## src/rtl/product_accumulator.sv

```systemverilog
// MAC stage behind the 16x16 multiplier: sums ACC_LEN unsigned products into
// one ACC_W-bit result and offers it on a valid/ready port with a sticky overflow flag.
module product_accumulator #(
  parameter int PROD_W  = 32,
  parameter int ACC_W   = 40,
  parameter int ACC_LEN = 16
) (
  input  logic              clk,
  input  logic              rst,
  input  logic              clear,
  input  logic              in_valid,
  output logic              in_ready,
  input  logic [PROD_W-1:0] in_prod,
  output logic              out_valid,
  input  logic              out_ready,
  output logic [ACC_W-1:0]  out_sum,
  output logic              out_ovf
);

  localparam int CNT_W = $clog2(ACC_LEN + 1);
  localparam logic [CNT_W-1:0] LAST = CNT_W'(ACC_LEN - 1);

  typedef enum logic {
    ACCUM = 1'b0,
    HOLD  = 1'b1
  } state_t;

  state_t            state, state_d;
  logic [ACC_W-1:0]  acc, acc_d, sum_d;
  logic [CNT_W-1:0]  cnt, cnt_d;
  logic              ovf, ovf_d, sum_ovf_d;
  logic [ACC_W:0]    add;
  logic              in_fire, out_fire;

  // While holding, an input is only taken when the result leaves the same cycle.
  assign in_ready  = (state == ACCUM) | out_ready;
  assign out_valid = (state == HOLD);
  assign in_fire   = in_valid & in_ready;
  assign out_fire  = out_valid & out_ready;

  // Extra top bit captures the carry out of the ACC_W-bit accumulator.
  assign add = {1'b0, acc} + (ACC_W + 1)'(in_prod);

  always_ff @(posedge clk) begin
    // NOTE: sequential state uses non-blocking assignments so every register
    // samples pre-edge values, independent of statement order.
    if (rst) state <= ACCUM;
    else     state <= state_d;
  end

  // acc/cnt/ovf are always zero in HOLD, so the same add path starts the next sum.
  always_comb begin
    // NOTE: every output gets a default first so no path leaves a latch behind.
    state_d   = state;
    acc_d     = acc;
    cnt_d     = cnt;
    ovf_d     = ovf;
    sum_d     = out_sum;
    sum_ovf_d = out_ovf;
    if (clear) begin
      state_d = ACCUM;
      acc_d   = '0;
      cnt_d   = '0;
      ovf_d   = 1'b0;
    end else begin
      if (out_fire) state_d = ACCUM;
      if (in_fire) begin
        if (cnt == LAST) begin
          sum_d     = add[ACC_W-1:0];
          sum_ovf_d = ovf | add[ACC_W];
          acc_d     = '0;
          cnt_d     = '0;
          ovf_d     = 1'b0;
          state_d   = HOLD;
        end else begin
          acc_d = add[ACC_W-1:0];
          cnt_d = cnt + CNT_W'(1);
          ovf_d = ovf | add[ACC_W];
        end
      end
    end
  end

  always_ff @(posedge clk) begin
    if (rst) begin
      acc     <= '0;
      cnt     <= '0;
      ovf     <= 1'b0;
      out_sum <= '0;
      out_ovf <= 1'b0;
    end else begin
      acc     <= acc_d;
      cnt     <= cnt_d;
      ovf     <= ovf_d;
      out_sum <= sum_d;
      out_ovf <= sum_ovf_d;
    end
  end

endmodule

```

## config.mk

```make
export PLATFORM = asap7
export DESIGN_NAME = product_accumulator
export DESIGN_NICKNAME = d
export VERILOG_FILES = /design/src/rtl/product_accumulator.sv
export SDC_FILE = /design/constraint.sdc
export NUM_CORES = 1
export LEC_CHECK = 0
export ABC_AREA = 1
export BUFFER_PORTS_ARGS = -buffer_cell BUFx2_ASAP7_75t_R
export CAP_MARGIN = 25
export CORE_AREA = 1.2 1.2 19 19.2
export CORNER = TC
export CTS_CLUSTER_SIZE = 25
export DETAILED_ROUTE_END_ITERATION = 8
export DIE_AREA = 0 0 20.2 20.4
export HOLD_SLACK_MARGIN = 5.0
export PLACE_DENSITY = 0.57
export SETUP_SLACK_MARGIN = 50.0
export SLEW_MARGIN = 5
export SYNTH_ARGS = -nofsm -noshare
export SYNTH_HDL_FRONTEND = slang
export SYNTH_SLANG_ARGS = --single-unit
```

## constraint.sdc

```tcl
# times in ps, capacitances in fF
create_clock -name clk -period 368 [get_ports clk]
set_input_delay 36.8 -clock clk [delete_from_list [all_inputs] [get_ports clk]]
set_output_delay 36.8 -clock clk [all_outputs]
set_load 3 [all_outputs]
```

# After elaboration in Yosys (flattened, before gate mapping)
# Cells that the tools add are included.
[totals]
regBits = 88
latch_bits = 0
ram_bits = 0
romBits = 0
inputBits = 37
output_inout_bits = 43
wordCells = 23
memories = 0
[op_classes]
add_sub_neg = 2
mul = 0
div = 0
magnitude_cmp = 0
eq_ne = 1
shifts = 0
n_mux = 6
bitwise = 6
reduce_logical = 2
[ops]
columns = ["operator", "n"]
rows = [
  ["$add 40x32->41", 1],
  ["$mux 40", 1],
  ["$add 5x1->5 const B", 1],
  ["$eq 5x4->1 const B", 1],
  ["$mux 5", 1],
  ["$mux 1", 4],
  ["$reduce_and 3->1", 1],
  ["$and 1x1->1", 2],
  ["$not 1->1", 2],
  ["$or 1x1->1", 2],
  ["$reduce_or 2->1", 1],
]

# Depth between registers and ports, before layout
# Gate-level depths: netlist of run 1.
[depth]
word_depth = 4
mapped_depth = 14
depth_no_buf = 14

# Worst setup path after synthesis of run 1
# Ideal clock, no wire load.
[synth_timing]
path_kind = "register to register"
start = "register acc[1]"
end = "register out_sum[36]"
setup_time_ps = 21.1
t_arrival_ps = 314.3
path_slack_ps = 32.6
path_stages_with_launch = 14
period_less_slack_ps = 335.4
cell_sequence = "DFFHQNx1 INVx1 FAx1 INVx1 NAND2x2 OAI21x1 NAND2x2 INVx2 OAI21x1 OAI21x1 NAND2x1 AOI21x1 NOR2x1 AOI21x1"
[synth_via]
elab_chain_cells = 1
[synth_lines]
columns = ["element", "line_no", "text"]
rows = [
  ["start: declaration", "29", "logic [ACC_W-1:0] acc, acc_d, sum_d;"],
  ["start signal: assignment", "86", "acc <= '0;"],
  ["start signal: assignment", "92", "acc <= acc_d;"],
  ["$add 40x32->41", "42", "assign add = {1'b0, acc} + (ACC_W + 1)'(in_prod);"],
  ["end signal: assignment", "95", "out_sum <= sum_d;"],
  ["end: declaration", "16", "output logic [ACC_W-1:0] out_sum,"],
]
# Every way passes these cells.
# A chain may end at the register's enable or synchronous reset.

# Worst setup path after layout of run 1
[layout_timing]
start = "register acc[0]"
end = "register acc[18]"
[layout_via]
elab_chain_cells = 2
[layout_lines]
columns = ["element", "line_no", "text"]
rows = [
  ["$add 40x32->41", "42", ""],
  ["$mux 40", "68", "if (cnt == LAST) begin"],
]
# Every way passes these cells.

==> results of run 1 <==
==> layout by cell type, fill, tap and decap left out, types with 2 or more instances in the layout <==
cell type	n
AOI21x1	118
NOR2x2	7
AND4x1	3
NAND2x1	68
DFFHQNx1	87
NOR2x1	104
INVx2	14
AND3x1	12
BUFx6f	4
XNOR2x1	4
MAJx2	4
INVx3	3
BUFx3	59
BUFx4	10
NOR3x1	8
XNOR2x2	18
NAND2x2	17
NAND3x1	2
OR3x1	11
XOR2x2	41
BUFx2	81
OA21x2	41
AO22x1	8
AND2x2	48
AO21x1	68
INVx1	173
XOR2x1	2
AND2x4	6
OAI21x1	76
==> final cells by class <==
type                            count  area (um2)  share of cell area, %
Clock buffer                       10        1.12                  0.894
Clock inverter                      6        1.28                   1.02
Inverter                          189        8.53                   6.80
Multi-Input combinational cell    671        73.2                   58.3
Sequential cell                    88        25.7                   20.5
Tap cell                          132        3.85                   3.07
Timing Repair Buffer              146        11.9                   9.46
==> worst max-delay path by stage <==
stage | from | endpoint | slack (ps) | cells past startpoint
6_report | acc[0]$_SDFFE_PP0P_ | acc[18]$_SDFFE_PP0P_ | 26 | 12
5_1_grt | acc[0]$_SDFFE_PP0P_ | acc[30]$_SDFFE_PP0P_ | 9 | 12
4_1_cts | acc[0]$_SDFFE_PP0P_ | acc[18]$_SDFFE_PP0P_ | 22 | 12
3_5_place_dp | in_prod[0] | out_sum[22]$_SDFFE_PP0P_ | 10 | 14
3_3_place_gp | in_prod[0] | out_sum[22]$_SDFFE_PP0P_ | 12 | 14
2_1_floorplan | acc[1]$_SDFFE_PP0P_ | out_sum[28]$_SDFFE_PP0P_ | 44 | 12
==> critical path: stages (launching register included) <==
cell and delay (ps):
DFFHQNx1 62, NOR2x1 22, FAx1 37, INVx1 24, NAND2x2 17, NOR2x1 13
OAI21x1 23, BUFx3 24, OAI21x1 16, AOI21x1 23, XOR2x2 29, AO21x1 18
AND2x2 19
==> flip-flops by register name, summed over array words and instances, names as in the netlist <==
signal     flops
cnt            5
out_ovf        1
out_sum       40
acc           40
out_valid      1
ovf            1
==> cells by family (layout without fill, tap and decap cells) <==
family / count (synthesis) / after routing / share of synthesized area (%)
compound gates: 314 / 314 / 31.5
xor+xnor: 65 / 65 / 9.67
fa+ha+maj: 5 / 5 / 0.671
buf+inv: 218 / 351 / 9.75
flops: 88 / 88 / 23.6
simple gates: 287 / 287 / 24.8
==> metal layers <==
layer | part of all wire (%) | up-vias
M1 | - | 3330
M2 | 40 | 4499
M3 | 51 | 332
M4 | 5.7 | 70
M5 | 2.8 | 0
M6 | 0 | 0
M7 | 0 | -
==> per-stage QoR <==
stage | instance area, um2 | hold slack [ps] | util [%] | total power (W) | setup slack [ps]
3_5_place_dp | 117 | 66.2 | 37.2 | 0.000485 | 10.5
6_report | 126 | 14.2 | 39.8 | 0.000675 | 26.2
4_1_cts | 124 | 11.0 | 39.4 | 0.000675 | 22.1
3_3_place_gp | 117 | 66.1 | 37.2 | 0.000485 | 12.2
5_1_grt | 126 | 7.48 | 39.8 | 0.000697 | 8.95
2_1_floorplan | 109 | 58.0 | - | 0.000455 | 44.3
==> where the power goes <==
| part | switching [W] | leakage, nW | internal [W] |
|---|---|---|---|
| clock network | 0.000122 | 2.27 | 0.0000680 |
| logic | 0.000114 | 97.3 | 0.0000801 |
| registers | 0.00000481 | 19.4 | 0.000287 |
==> what timing repair did <==
item                                    in CTS  in global routing
pin swaps                                   61                 30
hold endpoints to repair                     4                  0
setup buffers                               39                 12
endpoints found under the setup margin      57                 64
hold buffers                                 2                  0
gates resized for setup                     18                  6
==> results.json, run 1 <==
{
  "cts-buffers-inserted": 9,
  "synthCells": 977,
  "cp_data_required_time_ps": 426,
  "gr-total-overflow": 0,
  "grt_max_degree": 42,
  "grt_pass1_vias": 7641,
  "synth_top_cell_by_area": "DFFHQNx1",
  "m3_wirelength_mm": 1.35,
  "ys.flop_type": "DFFHQNx1",
  "clock_tree.root_cell": "BUFx4",
  "min_path_cells": 3,
  "worstRegToRegCells": 12,
  "synth_most_common_cell": "INVx1",
  "min_delay_worst_endpoint": "out_sum[0]$_SDFFE_PP0P_",
  "slew_viol_final": 0,
  "synth_top_area_share_pct": 23.6,
  "area_growth_pct": 15.5,
  "final_cells": 1242,
  "hold_path_class": "input port to flip-flop",
  "via_per_inst": 6.63,
  "grtUsagem4_pct": 1.66,
  "drt-initial-drc-count": 62,
  "grt_pass1_wl_mm": 4.06,
  "ir_drop_uv": 2080,
  "avgSynthCellArea_um2": 0.111,
  "firstDrtPassIters": 4,
  "rows": 66,
  "fin_setup_tns_ps": 0,
  "ios": 80,
  "synth.cell_area_um2": 109,
  "dieWidth_um": 20.2,
  "synth_warnings": 1,
  "ant_nets": 0,
  "async_reset_ff_share_pct": 0,
  "wl_m2_mm": 1.07,
  "initial_core_util_pct": 34.4,
  "wl_per_cell_um": 2.13,
  "min_period_ps": 342,
  "ys_seq_area_share_pct": 23.6,
  "diodes": 0,
  "final-setup-viol-count": 0,
  "power_density_nw_per_um2": 5380,
  "ys_seq_elements": 88,
  "period_share_pct": 92.9,
  "crit_type": "flip-flop to flip-flop",
  "dieArea_um2": 412,
  "fin_skew_ps": 6.83,
  "port_buffers": 79,
  "rsz0062_at_grt": "true",
  "clk_latency_ps": 70,
  "place_hpwl_mm": 2.08,
  "clockBufferDepth": 2,
  "netlist-cell-type-count": 31,
  "min_from": "in_prod[0]",
  "rrSetupSlack_ps": 26,
  "cts_tree": "done",
  "ys_top_cells_by_count": "INVx1, AOI21x1, NOR2x1",
  "vias": 8231,
  "worstPathMaxFanout": 3,
  "htree_levels": 3,
  "cp-end-kind": "flip-flop",
  "rr_endpoint": "acc[18]$_SDFFE_PP0P_",
  "p_leak_nw": 119,
  "fillers": 1717,
  "place_congestion": 0.596,
  "synth_area_leaders": "DFFHQNx1, AOI21x1, NOR2x1",
  "worst_ep_arrival_time_ps": 400,
  "drive_above_1_share_pct": 32.8,
  "layout.nets": 1143,
  "relSlewSlack_pct": 57.2,
  "cts.sinks": 88,
  "drt_wl_total_mm": 2.64,
  "run_status": "finished clean",
  "use_m2_pct": 17.5,
  "globalRouteTotalUtil_pct": 7.93,
  "fp.dieH_um": 20.4,
  "drc": 0,
  "m4_wirelength_um": 150,
  "tightest_slew_ps": 137,
  "core_um2": 316,
  "syn_nets": 1015,
  "busiest_layer": "M2",
  "cap_viol_max_count": 0,
  "start_kind": "flip-flop",
  "grt_util_m3_pct": 17.2,
  "clkSlewWorstSetupHoldPaths_ps": 32,
  "fmax_mhz": 2930,
  "hold_viol": 0,
  "rr_startpoint": "acc[0]$_SDFFE_PP0P_",
  "dp_cells": 1173
}
Power figures use the tool's default switching activity.
==> inputs of run 2 (changes only) <==
--- a/config.mk
+++ b/config.mk
@@ -14,7 +14,6 @@
 export DETAILED_ROUTE_END_ITERATION = 8
 export DIE_AREA = 0 0 20.2 20.4
 export HOLD_SLACK_MARGIN = 5.0
-export PLACE_DENSITY = 0.57
 export SETUP_SLACK_MARGIN = 50.0
 export SLEW_MARGIN = 5
 export SYNTH_ARGS = -nofsm -noshare
==> constraint.sdc (replaced) <==
# times in ps, capacitances in fF
create_clock -name clk -period 330 [get_ports clk]
set_input_delay 33 -clock clk [delete_from_list [all_inputs] [get_ports clk]]
set_output_delay 33 -clock clk [all_outputs]
set_load 3 [all_outputs]
==> results.json, run 2 (synthesis gave the netlist of run 1 again) <==
{
  "run_status": "complete, but fails checks",
  "violations": "setup timing",
  "placed_area_um2": 122,
  "path_common_cell": "NAND2x2",
  "crit_type": "flip-flop to flip-flop",
  "drt_wl_total_mm": 2.60,
  "grt_pass1_wl_mm": 4.02,
  "min_period_ps": 330,
  "cap_viol_max_count": 0,
  "startpoint": "acc[11]$_SDFFE_PP0P_",
  "slew_viol_final": 0,
  "dieWidth_um": 20.2,
  "gr-total-overflow": 0,
  "cp_slowest_cell": "DFFHQNx1",
  "grt_pass1_vias": 7794,
  "period_share_pct": 100,
  "crit_cells": 13,
  "setup_slack_ps": -0.118,
  "grt_max_degree": 42,
  "min_from": "rst",
  "layout.nets": 1184,
  "fmax_mhz": 3030,
  "relSlewSlack_pct": 57.0,
  "p_leak_nw": 129,
  "worstRegToRegCells": 13,
  "power_density_nw_per_um2": 6110,
  "min_path_cells": 4,
  "place_congestion": 0.572,
  "max_stage_delay_ps": 71,
  "hold_slack_ps": 15.7,
  "start_kind": "flip-flop",
  "initial_core_util_pct": 34.4,
  "rows": 66,
  "critPathTopFamily": "simple AND/OR/NAND/NOR gates",
  "firstDrtPassIters": 4,
  "cts-buffers-inserted": 9,
  "port_buffers": 79,
  "rsz0062_at_grt": "true",
  "cp_data_required_time_ps": 384,
  "hold_path_class": "input port to flip-flop",
  "clock_tree.root_cell": "BUFx4",
  "drt-initial-drc-count": 96,
  "hold_viol": 0,
  "cp_num_buf_inv": 3,
  "final-setup-viol-count": 2,
  "clk_latency_ps": 72,
  "cp-end-kind": "flip-flop",
  "globalRouteTotalUtil_pct": 7.83,
  "clockBufferDepth": 2,
  "worstPathMaxFanout": 4,
  "cts.sinks": 88,
  "vias": 8288,
  "fillers": 1642,
  "diodes": 0,
  "tightest_slew_ps": 138,
  "largestRegisters": "acc: 40 flops, out_sum: 40 flops, cnt: 5 flops",
  "ios": 80,
  "path_cells": "XNOR2x1, BUFx6f, NAND2x2, INVx3, NAND2x2, INVx2, NAND2x2, NOR2x1, OAI21x1, NAND2x1, NOR2x1, OAI21x1, AOI21x1",
  "fin_setup_tns_ps": -0.150,
  "final_common_cell": "INVx1",
  "ant_nets": 0,
  "fp.dieH_um": 20.4,
  "clkSlewWorstSetupHoldPaths_ps": 33,
  "worst_ep_arrival_time_ps": 384,
  "htree_levels": 3,
  "place_hpwl_mm": 2.10,
  "drive_above_1_share_pct": 37.7,
  "core_um2": 316,
  "wl_per_cell_um": 2.02,
  "mostFrequentLayoutCells": "INVx1, AOI21x1, NOR2x1",
  "ir_drop_uv": 2010,
  "fin_skew_ps": 7.51,
  "dieArea_um2": 412,
  "area_growth_pct": 20.8,
  "via_per_inst": 6.46,
  "final_area_um2": 131,
  "cts_tree": "done",
  "drc": 0,
  "rr_startpoint": "acc[11]$_SDFFE_PP0P_"
}
run 2: changes by cell type in the layout (fill, tap and decap cells not counted), moves of 3 or more:
cell | before | now
NOR2x1 | 104 | 96
NAND2x1 | 68 | 61
INVx2 | 14 | 22
INVx1 | 173 | 164
AO22x1 | 8 | 5
NOR2x2 | 7 | 15
AO22x2 | 0 | 3
BUFx3 | 59 | 92
NAND2x2 | 17 | 24
BUFx6f | 4 | 9
run 2: path summary, 6_finish.rpt:
kind,slack (ps),end
worst max-delay path,-0.1,acc[22]$_SDFFE_PP0P_
worst min-delay path,16,out_sum[6]$_SDFFE_PP0P_
worst max register to register,-0.1,acc[22]$_SDFFE_PP0P_
worst min register to register,65,out_sum[19]$_SDFFE_PP0P_
run 2: repair_timing:
action | in CTS | in global routing
gates resized for setup | 34 | 21
setup buffers | 32 | 16
pin swaps | 59 | 73
endpoints found under the setup margin | 70 | 79
hold endpoints to repair | 5 | 1
hold buffers | 3 | 1
run 2: through the flow:
stage                     util [%]  power, W  cells  worst slack [ps]
final                         41.6  0.000802   1283            -0.118
after CTS                     40.9  0.000800   1266            -0.795
after global placement        38.6  0.000556   1215             -8.54
after detailed placement      38.6  0.000557   1215             -8.90
after floorplan                  -  0.000510    977              6.32
after global routing          41.6  0.000828   1283             -18.2
run 2: layer usage:
layer  track usage, %  share of wire [%]  routed length (um)
M7                  0                  0                   0
M6                  0                  0                   0
M5               2.00                3.0                  78
M4               1.50                6.1                 158
M3               17.0                 51                1340
M2               17.3                 39                1020
run 2: worst reg2reg max path, delay by kind of cell, from the launching register on:
family | cells | stage delay (ps)
AND/OR/NAND/NOR | 6 | 98
flip-flops | 1 | 71
AO/OA/AOI/OAI | 3 | 58
buffers and inverters | 3 | 51
XOR/XNOR | 1 | 38
run 2: area by class of cell:
class	instances	area, um2	share of cell area (%)
sequential	88	25.7	19.5
clock buffer	10	1.36	1.03
inverter	189	8.69	6.62
tap	132	3.85	2.93
multi-input combinational	671	74.4	56.7
clock inverter	6	1.36	1.03
timing repair buffer	187	16.0	12.2
run 2: power by group:
group	internal, W	switching, W
clock network	0.0000948	0.000142
registers	0.000320	0.00000507
logic	0.000106	0.000135
==> inputs of run 3 (changes only) <==
==> constraint.sdc (replaced) <==
# times in ps, capacitances in fF
create_clock -name clk -period 302 [get_ports clk]
set_input_delay 30.2 -clock clk [delete_from_list [all_inputs] [get_ports clk]]
set_output_delay 30.2 -clock clk [all_outputs]
set_load 3 [all_outputs]
==> results.json, run 3 (synthesis gave the netlist of run 1 again) <==
{
  "period_share_pct": 110,
  "vias": 8602,
  "path_common_cell": "NOR2x1",
  "hold_viol": 0,
  "p_seq_share_pct": 39.1,
  "internal_power_w": 0.000612,
  "cts_tree": "done",
  "clockBufferDepth": 2,
  "pre_cts_ws_ps": -32.7,
  "violations": "setup timing",
  "fin_skew_ps": 6.31,
  "rsz0062_at_grt": "true",
  "grt_pass1_vias": 8163,
  "worstPathMaxFanout": 3,
  "cp-end-kind": "flip-flop",
  "multi_input_area_um2": 74.3,
  "rrSetupSlack_ps": -30,
  "power_frac_comb_pct": 31.2,
  "tightest_slew_ps": 115,
  "relSlewSlack_pct": 64.1,
  "clkSlewWorstSetupHoldPaths_ps": 30,
  "wl_m2_mm": 1.05,
  "cap_viol_max_count": 0,
  "final_common_cell": "INVx1",
  "worst_ep_arrival_time_ps": 387,
  "p_sw_share_pct": 32.7,
  "drive_above_1_share_pct": 41.1,
  "largestRegisters": "acc: 40 flops, out_sum: 40 flops, cnt: 5 flops",
  "diodes": 0,
  "min_period_ps": 332,
  "globalRouteTotalUtil_pct": 8.07,
  "port_buffers": 79,
  "path_cells": "NOR2x1, FAx1, INVx1, NAND2x2, NOR2x1, OAI21x1, NOR2x1, OAI21x1, NAND2x1, NOR2x1, NOR2x1, AOI21x1",
  "fmax_mhz": 3010,
  "cts-buffers-inserted": 9,
  "hold_path_class": "input port to flip-flop",
  "crit_type": "flip-flop to flip-flop",
  "max_stage_delay_ps": 61,
  "ant_nets": 0,
  "hold_slack_ps": 13.2,
  "p_sw_w": 0.000297,
  "place_hpwl_mm": 2.20,
  "final-setup-viol-count": 66,
  "cp_slowest_cell": "DFFHQNx1",
  "fin_setup_tns_ps": -969,
  "run_status": "complete, but fails checks",
  "power_frac_clock_pct": 29.7,
  "ir_drop_uv": 2140,
  "core_um2": 316,
  "placed_area_um2": 130,
  "total_power_w": 0.000909,
  "area_growth_pct": 27.2,
  "clk_latency_ps": 70,
  "setup_slack_ps": -30.5,
  "m3_wirelength_mm": 1.42,
  "start_kind": "flip-flop",
  "drt-initial-drc-count": 87,
  "wl_per_cell_um": 1.99,
  "seqCellArea_um2": 25.7,
  "gr-total-overflow": 0,
  "power_density_nw_per_um2": 6570,
  "rows": 66,
  "firstDrtPassIters": 3,
  "dieArea_um2": 412,
  "initial_core_util_pct": 34.4,
  "cp_data_required_time_ps": 357,
  "mostFrequentLayoutCells": "INVx1, BUFx3, AOI21x1",
  "via_per_inst": 6.35,
  "fp.dieH_um": 20.4,
  "ios": 80,
  "dieWidth_um": 20.2,
  "drc": 0,
  "drt_wl_total_mm": 2.69,
  "slew_viol_final": 0,
  "grt_pass1_wl_mm": 4.17,
  "grt_max_degree": 42,
  "clock_tree.root_cell": "BUFx4",
  "place_congestion": 0.583,
  "m4_wirelength_um": 142,
  "p_leak_nw": 142,
  "htree_levels": 3,
  "fillers": 1721,
  "final_area_um2": 138,
  "layout.nets": 1256,
  "cts.sinks": 88
}
## run 3: final cells by class
class,count,share of cell area [%]
sequential,88,18.6
multi-input combinational,671,53.7
clock inverter,5,0.643
inverter,189,6.28
clock buffer,11,1.30
tap,132,2.78
timing repair buffer,259,16.7
## run 3: worst paths after layout
path	end	cells past startpoint	startpoint
max reg2reg	out_sum[22]$_SDFFE_PP0P_	12	acc[0]$_SDFFE_PP0P_
min reg2reg	out_sum[27]$_SDFFE_PP0P_	2	out_sum[27]$_SDFFE_PP0P_
min	out_valid$_SDFF_PP0_	4	out_ready
max	out_sum[22]$_SDFFE_PP0P_	12	acc[0]$_SDFFE_PP0P_
## run 3: what timing repair did
action,4_1_cts,5_1_grt
pin swaps,63,48
resized for setup,50,7
endpoints found under the setup margin,83,83
hold buffers,2,0
hold endpoints to repair,7,0
setup buffers,21,10
gates cloned,0,2
## run 3: per-stage QoR
step / utilization [%] / std cells
2_1_floorplan: - / 977
3_3_place_gp: 41.2 / 1304
4_1_cts: 43.4 / 1343
5_1_grt: 43.8 / 1355
6_report: 43.8 / 1355
3_5_place_dp: 41.2 / 1304
## run 3: power by group through the flow
stage / registers, W / logic (W) / clock network (W)
after floorplan: 0.000372 / 0.000187 / 0
after global placement: 0.000371 / 0.000267 / 0
after detailed placement: 0.000371 / 0.000268 / 0
after CTS: 0.000355 / 0.000282 / 0.000273
after global routing: 0.000356 / 0.000297 / 0.000285
final: 0.000355 / 0.000284 / 0.000270
## run 3: worst max-delay path, delay by kind of cell (launching register included)
kind	cells	cell delay [ps]
compound gates	3	70
buf+inv	1	22
fa+ha+maj	1	31
flops	1	61
simple gates	7	131
## run 3: routing by layer
metal  share of wire (%)  global-route usage (%)  vias up
M1                     -                       -     3553
M2                    39                    17.4     4685
M3                    53                    18.0      302
M4                   5.3                    1.48       62
M5                   2.8                    1.89        0
M6                     0                       0        0
M7                     0                       0        -
